--- config.mk ---
export PLATFORM = asap7
export DESIGN_NAME = mips_wb_ctrl
export DESIGN_NICKNAME = d
export VERILOG_FILES = /design/src/rtl/mips_pkg.sv /design/src/rtl/wb_fifo.sv /design/src/rtl/mips_wb_ctrl.sv
export SDC_FILE = /design/constraint.sdc
export NUM_CORES = 1
export LEC_CHECK = 0
export BUFFER_PORTS_ARGS = -buffer_cell BUFx2_ASAP7_75t_R
export CELL_PAD_IN_SITES_DETAIL_PLACEMENT = 1
export CELL_PAD_IN_SITES_GLOBAL_PLACEMENT = 2
export CORE_AREA = 2 2 20.4 20.6
export CORNER = TC
export CTS_BUF_LIST = BUFx2_ASAP7_75t_R BUFx4_ASAP7_75t_R BUFx8_ASAP7_75t_R
export CTS_CLUSTER_SIZE = 40
export DETAILED_ROUTE_END_ITERATION = 7
export DIE_AREA = 0 0 22.4 22.6
export PLACE_DENSITY_LB_ADDON = 0.1
export SLEW_MARGIN = 30
export SYNTH_ARGS = -nofsm -noshare
export SYNTH_HDL_FRONTEND = slang
export SYNTH_SLANG_ARGS = --single-unit
--- constraint.sdc ---
# times in ps, capacitances in fF
create_clock -name clk_i -period 469 [get_ports clk_i]
set_input_delay 93.8 -clock clk_i [delete_from_list [all_inputs] [get_ports clk_i]]
set_output_delay 93.8 -clock clk_i [all_outputs]
set_load 3 [all_outputs]
--- src/rtl/mips_pkg.sv ---
// Shared MIPS register-file types and constants used by the write-back path.
package mips_pkg;

  localparam int DATA_W = 32;
  localparam int ADDR_W = 5;
  localparam logic [ADDR_W-1:0] ZERO_REG = 5'd0;

  typedef struct packed {
    logic [ADDR_W-1:0] addr;
    logic [DATA_W-1:0] data;
  } wb_entry_t;

  localparam int ENTRY_W = $bits(wb_entry_t);

endpackage

--- src/rtl/wb_fifo.sv ---
// In-order FIFO of write-back entries; also exposes its contents head-first
// so the forwarding logic can search every pending write.
module wb_fifo
  import mips_pkg::*;
#(
  parameter int DEPTH = 2,
  localparam int PW = $clog2(DEPTH),
  localparam int CW = $clog2(DEPTH + 1)
) (
  input  logic                     clk_i,
  input  logic                     rst_ni,
  input  logic                     push_i,
  input  wb_entry_t                entry_i,
  input  logic                     pop_i,
  output wb_entry_t                head_o,
  output logic                     full_o,
  output logic                     empty_o,
  output logic [CW-1:0]            count_o,
  output logic [DEPTH*ENTRY_W-1:0] entries_o,
  output logic [DEPTH-1:0]         valid_o
);

  wb_entry_t     mem [DEPTH];
  logic [PW:0]   wr_ptr;
  logic [PW:0]   rd_ptr;
  logic [PW:0]   ptr_diff;

  always_ff @(posedge clk_i or negedge rst_ni) begin
    if (!rst_ni) begin
      wr_ptr <= '0;
      rd_ptr <= '0;
    end else begin
      if (push_i) wr_ptr <= wr_ptr + 1'b1;
      if (pop_i)  rd_ptr <= rd_ptr + 1'b1;
    end
  end

  // Storage needs no reset: an entry is only visible once its pointer says so.
  always_ff @(posedge clk_i) begin
    if (push_i) mem[wr_ptr[PW-1:0]] <= entry_i;
  end

  assign ptr_diff = wr_ptr - rd_ptr;
  assign count_o  = CW'(ptr_diff);
  assign empty_o  = (wr_ptr == rd_ptr);
  assign full_o   = (wr_ptr[PW] != rd_ptr[PW]) && (wr_ptr[PW-1:0] == rd_ptr[PW-1:0]);
  assign head_o   = mem[rd_ptr[PW-1:0]];

  // Slot i of the flattened view is the i-th oldest entry (slot 0 = head).
  always_comb begin
    entries_o = '0;
    valid_o   = '0;
    for (int i = 0; i < DEPTH; i++) begin
      entries_o[i*ENTRY_W +: ENTRY_W] = mem[rd_ptr[PW-1:0] + PW'(i)];
      valid_o[i] = ((PW+1)'(i) < ptr_diff);
    end
  end

endmodule

--- src/rtl/mips_wb_ctrl.sv ---
// Write-back controller: queues pipeline write-backs, arbitrates the register
// file write port against load returns, and forwards pending values to readers.
module mips_wb_ctrl
  import mips_pkg::*;
#(
  parameter int DATA_W = mips_pkg::DATA_W,
  parameter int ADDR_W = mips_pkg::ADDR_W,
  parameter int DEPTH  = 2,
  localparam int CW    = $clog2(DEPTH + 1)
) (
  input  logic              clk_i,
  input  logic              rst_ni,
  input  logic              wb_valid_i,
  output logic              wb_ready_o,
  input  logic [ADDR_W-1:0] wb_addr_i,
  input  logic [DATA_W-1:0] wb_data_i,
  input  logic              ld_we_i,
  input  logic [ADDR_W-1:0] ld_addr_i,
  input  logic [DATA_W-1:0] ld_data_i,
  output logic              rf_we3_o,
  output logic [ADDR_W-1:0] rf_addr3_o,
  output logic [DATA_W-1:0] rf_wd3_o,
  input  logic [ADDR_W-1:0] rd_addr1_i,
  input  logic [ADDR_W-1:0] rd_addr2_i,
  input  logic [DATA_W-1:0] rf_rd1_i,
  input  logic [DATA_W-1:0] rf_rd2_i,
  output logic [DATA_W-1:0] rd1_o,
  output logic [DATA_W-1:0] rd2_o,
  output logic [CW-1:0]     pending_o
);

  wb_entry_t                head;
  logic                     fifo_full;
  logic                     fifo_empty;
  logic                     fifo_push;
  logic                     fifo_pop;
  logic                     ld_go;
  logic [DEPTH*ENTRY_W-1:0] entries;
  logic [DEPTH-1:0]         entries_vld;

  // Handshake: a request transfers on a rising edge where wb_valid_i and
  // wb_ready_o are both high; ready depends only on registered occupancy, never
  // on a same-cycle pop. Transfers to register 0 are consumed but not queued.
  assign wb_ready_o = !fifo_full;
  assign fifo_push  = wb_valid_i && !fifo_full && (wb_addr_i != ZERO_REG);

  // A load return to r0 writes nothing, so it does not block draining.
  assign ld_go    = rst_ni && ld_we_i && (ld_addr_i != ZERO_REG);
  assign fifo_pop = !fifo_empty && !ld_go;

  wb_fifo #(.DEPTH(DEPTH)) u_fifo (
    .clk_i     (clk_i),
    .rst_ni    (rst_ni),
    .push_i    (fifo_push),
    .entry_i   ('{addr: wb_addr_i, data: wb_data_i}),
    .pop_i     (fifo_pop),
    .head_o    (head),
    .full_o    (fifo_full),
    .empty_o   (fifo_empty),
    .count_o   (pending_o),
    .entries_o (entries),
    .valid_o   (entries_vld)
  );

  always_comb begin
    rf_we3_o   = 1'b0;
    rf_addr3_o = '0;
    rf_wd3_o   = '0;
    if (ld_go) begin
      rf_we3_o   = 1'b1;
      rf_addr3_o = ld_addr_i;
      rf_wd3_o   = ld_data_i;
    end else if (!fifo_empty) begin
      rf_we3_o   = 1'b1;
      rf_addr3_o = head.addr;
      rf_wd3_o   = head.data;
    end
  end

  // Queue entries commit after any concurrent load write, so the youngest queue
  // match outranks the load, which outranks the raw register file value.
  function automatic logic [DATA_W-1:0] fwd(
    input logic [ADDR_W-1:0]        ra,
    input logic [DATA_W-1:0]        raw,
    input logic [DEPTH*ENTRY_W-1:0] ents,
    input logic [DEPTH-1:0]         vld,
    input logic                     ld_en,
    input logic [ADDR_W-1:0]        ld_addr,
    input logic [DATA_W-1:0]        ld_data
  );
    wb_entry_t e;
    fwd = raw;
    if (ld_en && (ld_addr == ra)) fwd = ld_data;
    for (int i = 0; i < DEPTH; i++) begin
      e = ents[i*ENTRY_W +: ENTRY_W];
      if (vld[i] && (e.addr == ra)) fwd = e.data;
    end
    if (ra == ZERO_REG) fwd = '0;
  endfunction

  always_comb begin
    rd1_o = fwd(rd_addr1_i, rf_rd1_i, entries, entries_vld, ld_go, ld_addr_i, ld_data_i);
    rd2_o = fwd(rd_addr2_i, rf_rd2_i, entries, entries_vld, ld_go, ld_addr_i, ld_data_i);
  end

endmodule

# Yosys cells after proc, flatten, opt, wreduce, memory -nomap -nowiden
# Memories as Yosys holds them, arrays and structs flattened.
# Cells that the tools add are included.
# word_totals
latch_bits	0
inputBits	152
mem_bits_rw	74
regBits	4
rom_bits	0
n_memories	1
elab_cells	53
out_inout_bits	105
# mem_list
memory	depth	width	read_ports	rd_clocked_by_memory_dff	wr	line_no	source
u_fifo.mem	2	37	2	0	1	wb_fifo.sv:23	wb_entry_t mem [DEPTH];
# classes
n_bitwise	0
div_mod_pow	0
n_eq_ne	9
n_lt_le_gt_ge	2
mux	16
addsub	4
reduce_logical	19
n_mul	0
shifts	0
# ops
operator	count
$mux 32	10
$eq 5x5->1	6
$logic_and 1x1->1	12
$logic_not 5->1	2
$mux 5	2
$reduce_bool 5->1	2
$add 2x1->2 const B	2
$lt 1x2->1 const A	2
$mux 1	4
$logic_not 1->1	3
$eq 2x2->1	1
$sub 2x2->2	1
$add 1x1->1 const B	1
$eq 1x1->1	1
$ne 1x1->1	1

# Logic depth before layout (Yosys ltp)
# Gate-level depths: netlist of run 1.
# logic_depth
ltp_word	7
mapped_depth	9
mapped_depth_nobuf	7

# Hierarchy
# Synthesis of run 1 repeated with hierarchy kept, for this count alone.
# hier_totals
hier_cells	1029
hier_area_um2	114.059
# by_module_without_submodules
module	area_per_inst_um2	cells_per_inst	n_inst	seq_area_each_um2
wb_fifo	61.746	504	1	23.095
mips_wb_ctrl	52.313	525	1	0.000

# Worst setup path before layout of run 1
# No wires, ideal clock.
# synth_timing
path_type	register to output
start	reg u_fifo.rd_ptr[0]
end	out rd2_o[21]
path_stages_with_launch	10
path_buffers	2
t_arrival_ps	329.8
setup_slack_ps	45.4
t_required_ps	375.2
path_cell_list	DFFASRHQNx1 BUFx6f AND2x2 AO21x1 XOR2x2 AND4x2 NAND2x2 BUFx3 OA211x2 OA21x2
# synth_between
elab_chain_len	6
word_cells_on_any_way	12
classes_between	add/sub (2); order compare (2); eq/ne (2); mux (3); reduce/logical (2); memory (1)
# synth_lines
element	line_no	source
start, declared	wb_fifo.sv:25	logic [PW:0] rd_ptr;
start signal, assigned	wb_fifo.sv:34	if (pop_i) rd_ptr <= rd_ptr + 1'b1;
$sub 2x2->2, or another cell as far along	wb_fifo.sv:43	assign ptr_diff = wr_ptr - rd_ptr;
$lt 1x2->1, or another cell as far along	wb_fifo.sv:55	valid_o[i] = ((PW+1)'(i) < ptr_diff);
$logic_and 1x1->1 / $eq 5x5->1 (equally long branches)	mips_wb_ctrl.sv:96	if (vld[i] && (e.addr == ra)) fwd = e.data;
$mux 32 / $logic_and 1x1->1 (equally long branches)	mips_wb_ctrl.sv:96	
$mux 32 (*)	mips_wb_ctrl.sv:96	
$mux 32 (*)	mips_wb_ctrl.sv:98	if (ra == ZERO_REG) fwd = '0;
end, declared	mips_wb_ctrl.sv:28	output logic [DATA_W-1:0] rd2_o,
# Every way passes the cells marked *; elsewhere a longest branch is shown, timed or not.

# Worst setup path after layout of run 1
# layout_timing
start	reg u_fifo.rd_ptr[0]
end	out rd2_o[31]
# Same word-level chain as after synthesis.

==> flow_summary.ini, run 1 <==
[sta]
slew_headroom = 0.646
fmax_ghz = 1.86
fin_crit_ps = 539
tightestPinTransition_ps = 113
rsz0062_at_grt = yes
hold_violations = 0
finalCritPeriodShare = 1.15
fin_skew_ps = 3.65
worst_slack_ps = -69.6
maxSlewViolCount = 0
setup_violations = 64

[clock_network]
clk_path_buf_depth = 2
clk_latency_ps = 66
htreeDepth = 3
cts_tree = built
cts_sinks = 78
hold_buffers = 0
clkTransAtPathRegs_ps = 25
cts-root-buf = BUFx4
numCtsBuffers = 9

[outcome]
violations = setup timing
status = finished with violations

[worst_setup_path]
crit_family = buffers and inverters
cp_max_fo = 8
critical_path_class = reg -> out
critPathSlowestCell = DFFASRHQNx1
path_cells = BUFx3 -> AND2x2 -> AO21x2 -> XOR2x2 -> AND4x2 -> BUFx6f -> NAND2x2 -> BUFx6f -> OA21x2 -> OA211x2 -> BUFx6f
required_ps = 375
cp_common_cell = BUFx6f
crit_buf_inv = 4
slowest_delay_ps = 69
start_kind = flop
endpoint_kind = output pin
worstPathArrival_ps = 445

[power]
power_uw = 2530
power_switching_uw = 1120
pwr-share-clk = 0.045
swShare = 0.444
power.density_nw_per_um2 = 17900
p_seq_frac = 0.191
power.internal_uw = 1400
p_leak_uw = 0.129
pwr-share-comb = 0.764
max-vdd-ir-drop_mv = 4.50

[synth]
synth-seq-cells = 78
syn_area_sq_um = 110
avgSynthCellArea_sq_um = 0.113
ys.flop_type = DFFHQNx1
yosysUniqueCellTypes = 33
yosys_warnings = 1
async_flop_share = 0.0513
ys_seq_area_frac = 0.210
syn_inst = 978

[place]
pre_cts_ws_ps = -9.22
placed_area_sq_um = 133
io_buffers = 256
place.gp.congestion = 0.575
post-dp-hpwl_um = 3310

[route]
num_vias = 10800
wl_per_cell_um = 3.22
drtIter0Drc = 250
viasPerCell = 7.81
drc = 0
wl_um = 4440
drtAntennaViolNets = 0
firstDrtPassIters = 4

[global_routing]
busiest_layer = M2
grt_util_m2 = 0.210
grt_pass1_vias = 9932
grt_max_degree = 61
grt_util_m4 = 0.0425
grt_pass1_wl_um = 6220
grtUsagem3 = 0.198
grt_util_all_layers = 0.100
grt-ovfl-total = 0

[floorplanning]
rows = 68
design.die.area_sq_um = 506
io_pins = 257
dieWidth_um = 22.4
die_y_um = 22.6
initial_utilization = 0.328
coreArea_sq_um = 336

[layout]
syn_to_final_growth_pct = 28.2
layout.nets = 1390
final_core_util = 0.420
fin_area_sq_um = 141
n_antenna_cell = 0
drive_above_1_share = 0.549

[hold_path]
holdCritPathClass = in -> async

[flow_run]
maxCapViolCount = 0
registers in the layout, indices dropped and copies added (netlist names):
signal,cells
u_fifo.mem,74
u_fifo.wr_ptr,2
u_fifo.rd_ptr,2
worst paths after layout:
| check | depth (start not counted) | slack (ps) | start | end |
|---|---|---|---|---|
| setup reg to reg | 9 | 140 | u_fifo.rd_ptr[0]$_DFFE_PN0P_ | u_fifo.mem[1][6]$_DFFE_PP_ |
| min in group clk_i | 2 | 45 | wb_data_i[1] | u_fifo.mem[0][1]$_DFFE_PP_ |
| max in group asynchronous | 2 | 421 | rst_ni | u_fifo.wr_ptr[0]$_DFFE_PN0P_ |
| hold / removal | 2 | 32 | rst_ni | u_fifo.wr_ptr[1]$_DFFE_PN0P_ |
| hold reg to reg | 2 | 70 | u_fifo.mem[1][18]$_DFFE_PP_ | u_fifo.mem[1][18]$_DFFE_PP_ |
| setup / recovery | 11 | -70 | u_fifo.rd_ptr[0]$_DFFE_PN0P_ | rd2_o[31] |
cells in the final DEF, fill, tap and decap left out, drive strengths merged:
master     instances
DFFHQN            74
OR5                4
NAND3              1
AND2              53
AOI21              1
AND5               2
XOR2              19
OR2                2
OA211             32
AO221             64
XNOR2             16
AND4               4
AND3             100
OR3                1
NAND2             71
AO32               2
BUF              353
AO21             120
DFFASRHQN          4
TIEHI              4
INV               49
NOR2              74
OA21             193
worst register-to-register path, stage by stage (launching register included):
cell,delay (ps)
DFFASRHQNx1,67
BUFx6f,25
XNOR2x2,39
INVx2,10
OR2x2,20
AND3x1,32
AND2x2,41
BUFx3,46
NOR2x1,24
AO21x1,24
stage by stage:
step / hold slack [ps] / TNS, ps / cells
after floorplan: 67.8 / 0 / 981
after global placement: 69.8 / -119 / 1350
after detailed placement: 70.3 / -169 / 1350
after CTS: 27.2 / -4421 / 1376
after global routing: 26.0 / -4986 / 1379
final: 31.7 / -3957 / 1379
cell type report:
class                      count  area, sq um
clock inverter                 7        0.481
sequential                    78         23.1
inverter                      42         1.90
clock buffer                   9        0.919
fill                        2300          195
tap                          136         3.97
tie                            4        0.175
multi-input combinational    759         77.2
timing repair buffer         344         33.4
power groups by stage:
stage          clock (uW)  combinational [uW]  sequential [uW]
2_1_floorplan           0                1410              484
3_3_place_gp            0                1800              491
3_5_place_dp            0                1810              492
4_1_cts               117                1890              483
5_1_grt               123                2020              490
6_report              114                1930              482
cells in the mapped netlist (all sizes together) (4+ instances only):
cell type / instances / area share
OA211: 32 / 0.034
NOR2: 74 / 0.059
AND4: 4 / 0.0040
DFFHQN: 74 / 0.20
AO21: 120 / 0.096
INV: 42 / 0.017
OA21: 193 / 0.18
BUF: 98 / 0.073
AO221: 64 / 0.085
XOR2: 19 / 0.028
AND3: 100 / 0.079
NAND2: 71 / 0.057
OR5: 4 / 0.0042
DFFASRHQN: 4 / 0.014
AND2: 53 / 0.043
XNOR2: 16 / 0.023
timing repair:
action	4_1_cts	5_1_grt
gates cloned	5	2
setup buffers	5	1
resized for setup	89	63
pin swaps	10	18
setup endpoints to repair	99	93
cells by family after synthesis:
group	synth area share
xor+xnor	0.0516
flops	0.210
buf+inv	0.0895
other cells	0.000397
compound gates	0.396
simple gates	0.252
layer usage:
layer	part of all wire	routed length [um]
M7	0	0
M6	0	0
M5	0.063	280
M4	0.10	445
M3	0.46	2030
M2	0.38	1690
Note: power is estimated with default switching activity, not from simulation.
==> inputs of run 2 (changes only) <==
- CORE_AREA: 2 2 20.4 20.6 -> 2 2 20.7 20.9
- CTS_BUF_LIST: BUFx2_ASAP7_75t_R BUFx4_ASAP7_75t_R BUFx8_ASAP7_75t_R -> not set
- DIE_AREA: 0 0 22.4 22.6 -> 0 0 22.7 22.9
==> run 2 against run 1 <==
The flow still finishes with violations (setup timing). Non-clock buffer count increased by 1. Core utilization shrank 0.86 points. Die area up 2.7%. First-iteration DRC count rose by 24%. Worst setup slack got worse by 4.0 ps. Clock skew rose by 0.88 ps. Clock power is 54% higher. Register-to-register slack got worse by 70 ps. Sequential cell count stayed put. Critical path type unchanged. Critical endpoint is now rd2_o[6].
==> flow_summary.ini, run 2 (same netlist as run 1, synthesis figures left out) <==
[sta]
rsz0062_at_grt = yes
fin_skew_ps = 4.53
maxSlewViolCount = 0
slew_headroom = 0.608
worst_slack_ps = -73.6
setup_violations = 64
hold_violations = 0
fmax_ghz = 1.84
fin_crit_ps = 543
tightestPinTransition_ps = 125
finalCritPeriodShare = 1.16

[route]
drtAntennaViolNets = 0
wl_per_cell_um = 3.28
drtIter0Drc = 310
firstDrtPassIters = 4
num_vias = 10800
wl_um = 4530
wl_m3_um = 2000
viasPerCell = 7.79
drt-m2-wl_um = 1770
wl_m4_um = 479
drc = 0

[floorplanning]
design.die.area_sq_um = 520
dieWidth_um = 22.7
io_pins = 257
rows = 69
initial_utilization = 0.317
die_y_um = 22.9
coreArea_sq_um = 347

[place]
post-dp-hpwl_um = 3340
place.gp.congestion = 0.563
io_buffers = 256
dp.cells = 1348

[power]
power.internal_uw = 1480
pwr-share-comb = 0.748
p_seq_frac = 0.185
power_uw = 2620
swShare = 0.435
pwr-share-clk = 0.067
power_switching_uw = 1140
max-vdd-ir-drop_mv = 4.37
power.density_nw_per_um2 = 18300
p_leak_uw = 0.131

[layout]
stdcell_count = 1383
n_antenna_cell = 0
layout.nets = 1392
layout_common_cells = 200 x BUFx2, 193 x OA21x2, 115 x AO21x1
syn_to_final_growth_pct = 29.7
mostFrequentLayoutCell = BUFx2
final_core_util = 0.411
largest_register_ffs = 74
drive_above_1_share = 0.552

[clock_network]
hold_buffers = 0
cts-root-buf = BUFx4
htreeDepth = 3
cts_tree = built
clkTransAtPathRegs_ps = 26
cts_sinks = 78
clk_path_buf_depth = 2
clk_latency_ps = 67
numCtsBuffers = 9

[worst_setup_path]
slowest_delay_ps = 73
critPathSlowestCell = DFFASRHQNx1
critical_path_class = reg -> out
crit_family = buffers and inverters
worstPathArrival_ps = 449
start_kind = flop
cp_common_cell = BUFx6f
path_cells = BUFx6f -> AND2x4 -> AO21x2 -> XOR2x2 -> AND4x2 -> BUFx6f -> NAND2x2 -> BUFx6f -> OA211x2 -> OA21x2 -> BUFx2
required_ps = 375
cp_max_fo = 12
crit_buf_inv = 4
endpoint_kind = output pin

[global_routing]
grt_pass1_wl_um = 6280
grt-ovfl-total = 0
grt_max_degree = 76
grt_pass1_vias = 10000
grt_util_all_layers = 0.0990

[flow_run]
maxCapViolCount = 0

[outcome]
status = finished with violations
violations = setup timing

[hold_path]
holdCritPathClass = in -> async
-- run 2: cell count changes in the layout (fill, tap and decap cells not counted), sizes merged --
cell   change
NAND2      +1
INV        -5
BUF        +6
-- run 2: final cells by class --
| class | instances | area (sq um) |
|---|---|---|
| Fill cell | 2327 | 204 |
| Clock inverter | 2 | 0.146 |
| Tie cell | 4 | 0.175 |
| Clock buffer | 14 | 2.32 |
| Timing Repair Buffer | 345 | 33.5 |
| Sequential cell | 78 | 23.1 |
| Tap cell | 138 | 4.02 |
| Inverter | 42 | 1.88 |
| Multi-Input combinational cell | 760 | 77.7 |
-- run 2: per-layer routing --
metal	global-route usage	vias to the layer above
M7	0	-
M6	0	0
M5	0.0396	6
M4	0.0440	201
M3	0.188	686
M2	0.214	5861
M1	-	4016
-- run 2: path summary, 6_finish.rpt --
path | from | to | slack (ps) | cells past startpoint
worst max-delay path | u_fifo.rd_ptr[0]$_DFFE_PN0P_ | rd2_o[6] | -74 | 11
worst min-delay path | rst_ni | u_fifo.wr_ptr[0]$_DFFE_PN0P_ | 30 | 2
worst max register to register | u_fifo.rd_ptr[0]$_DFFE_PN0P_ | u_fifo.mem[1][18]$_DFFE_PP_ | 70 | 12
worst min register to register | u_fifo.mem[1][18]$_DFFE_PP_ | u_fifo.mem[1][18]$_DFFE_PP_ | 70 | 2
max in group asynchronous | rst_ni | u_fifo.rd_ptr[0]$_DFFE_PN0P_ | 422 | 2
min in group clk_i | wb_data_i[27] | u_fifo.mem[0][27]$_DFFE_PP_ | 44 | 2
-- run 2: timing repair --
action	4_1_cts	5_1_grt
endpoints found under the setup margin	85	97
pin swaps	9	20
endpoints found under the hold margin	0	0
resized for setup	41	123
cloned	5	4
setup buffers	4	6
-- run 2: power by group through the flow --
stage	combinational, uW	sequential, uW	clock (uW)
finish	1960	483	175
floorplan	1410	484	0
detailed placement	1790	491	0
global placement	1790	491	0
global route	2050	491	185
CTS	1850	483	178
-- run 2: through the flow --
step | setup slack [ps] | hold WS (ps) | setup TNS [ps] | area (sq um)
2_1_floorplan | 45.4 | 67.8 | 0 | 110
3_3_place_gp | -14.7 | 71.0 | -390 | 133
3_5_place_dp | -16.2 | 70.6 | -459 | 133
4_1_cts | -77.8 | 27.2 | -4764 | 137
5_1_grt | -89.6 | 24.7 | -5306 | 143
6_report | -73.6 | 30.4 | -4253 | 143
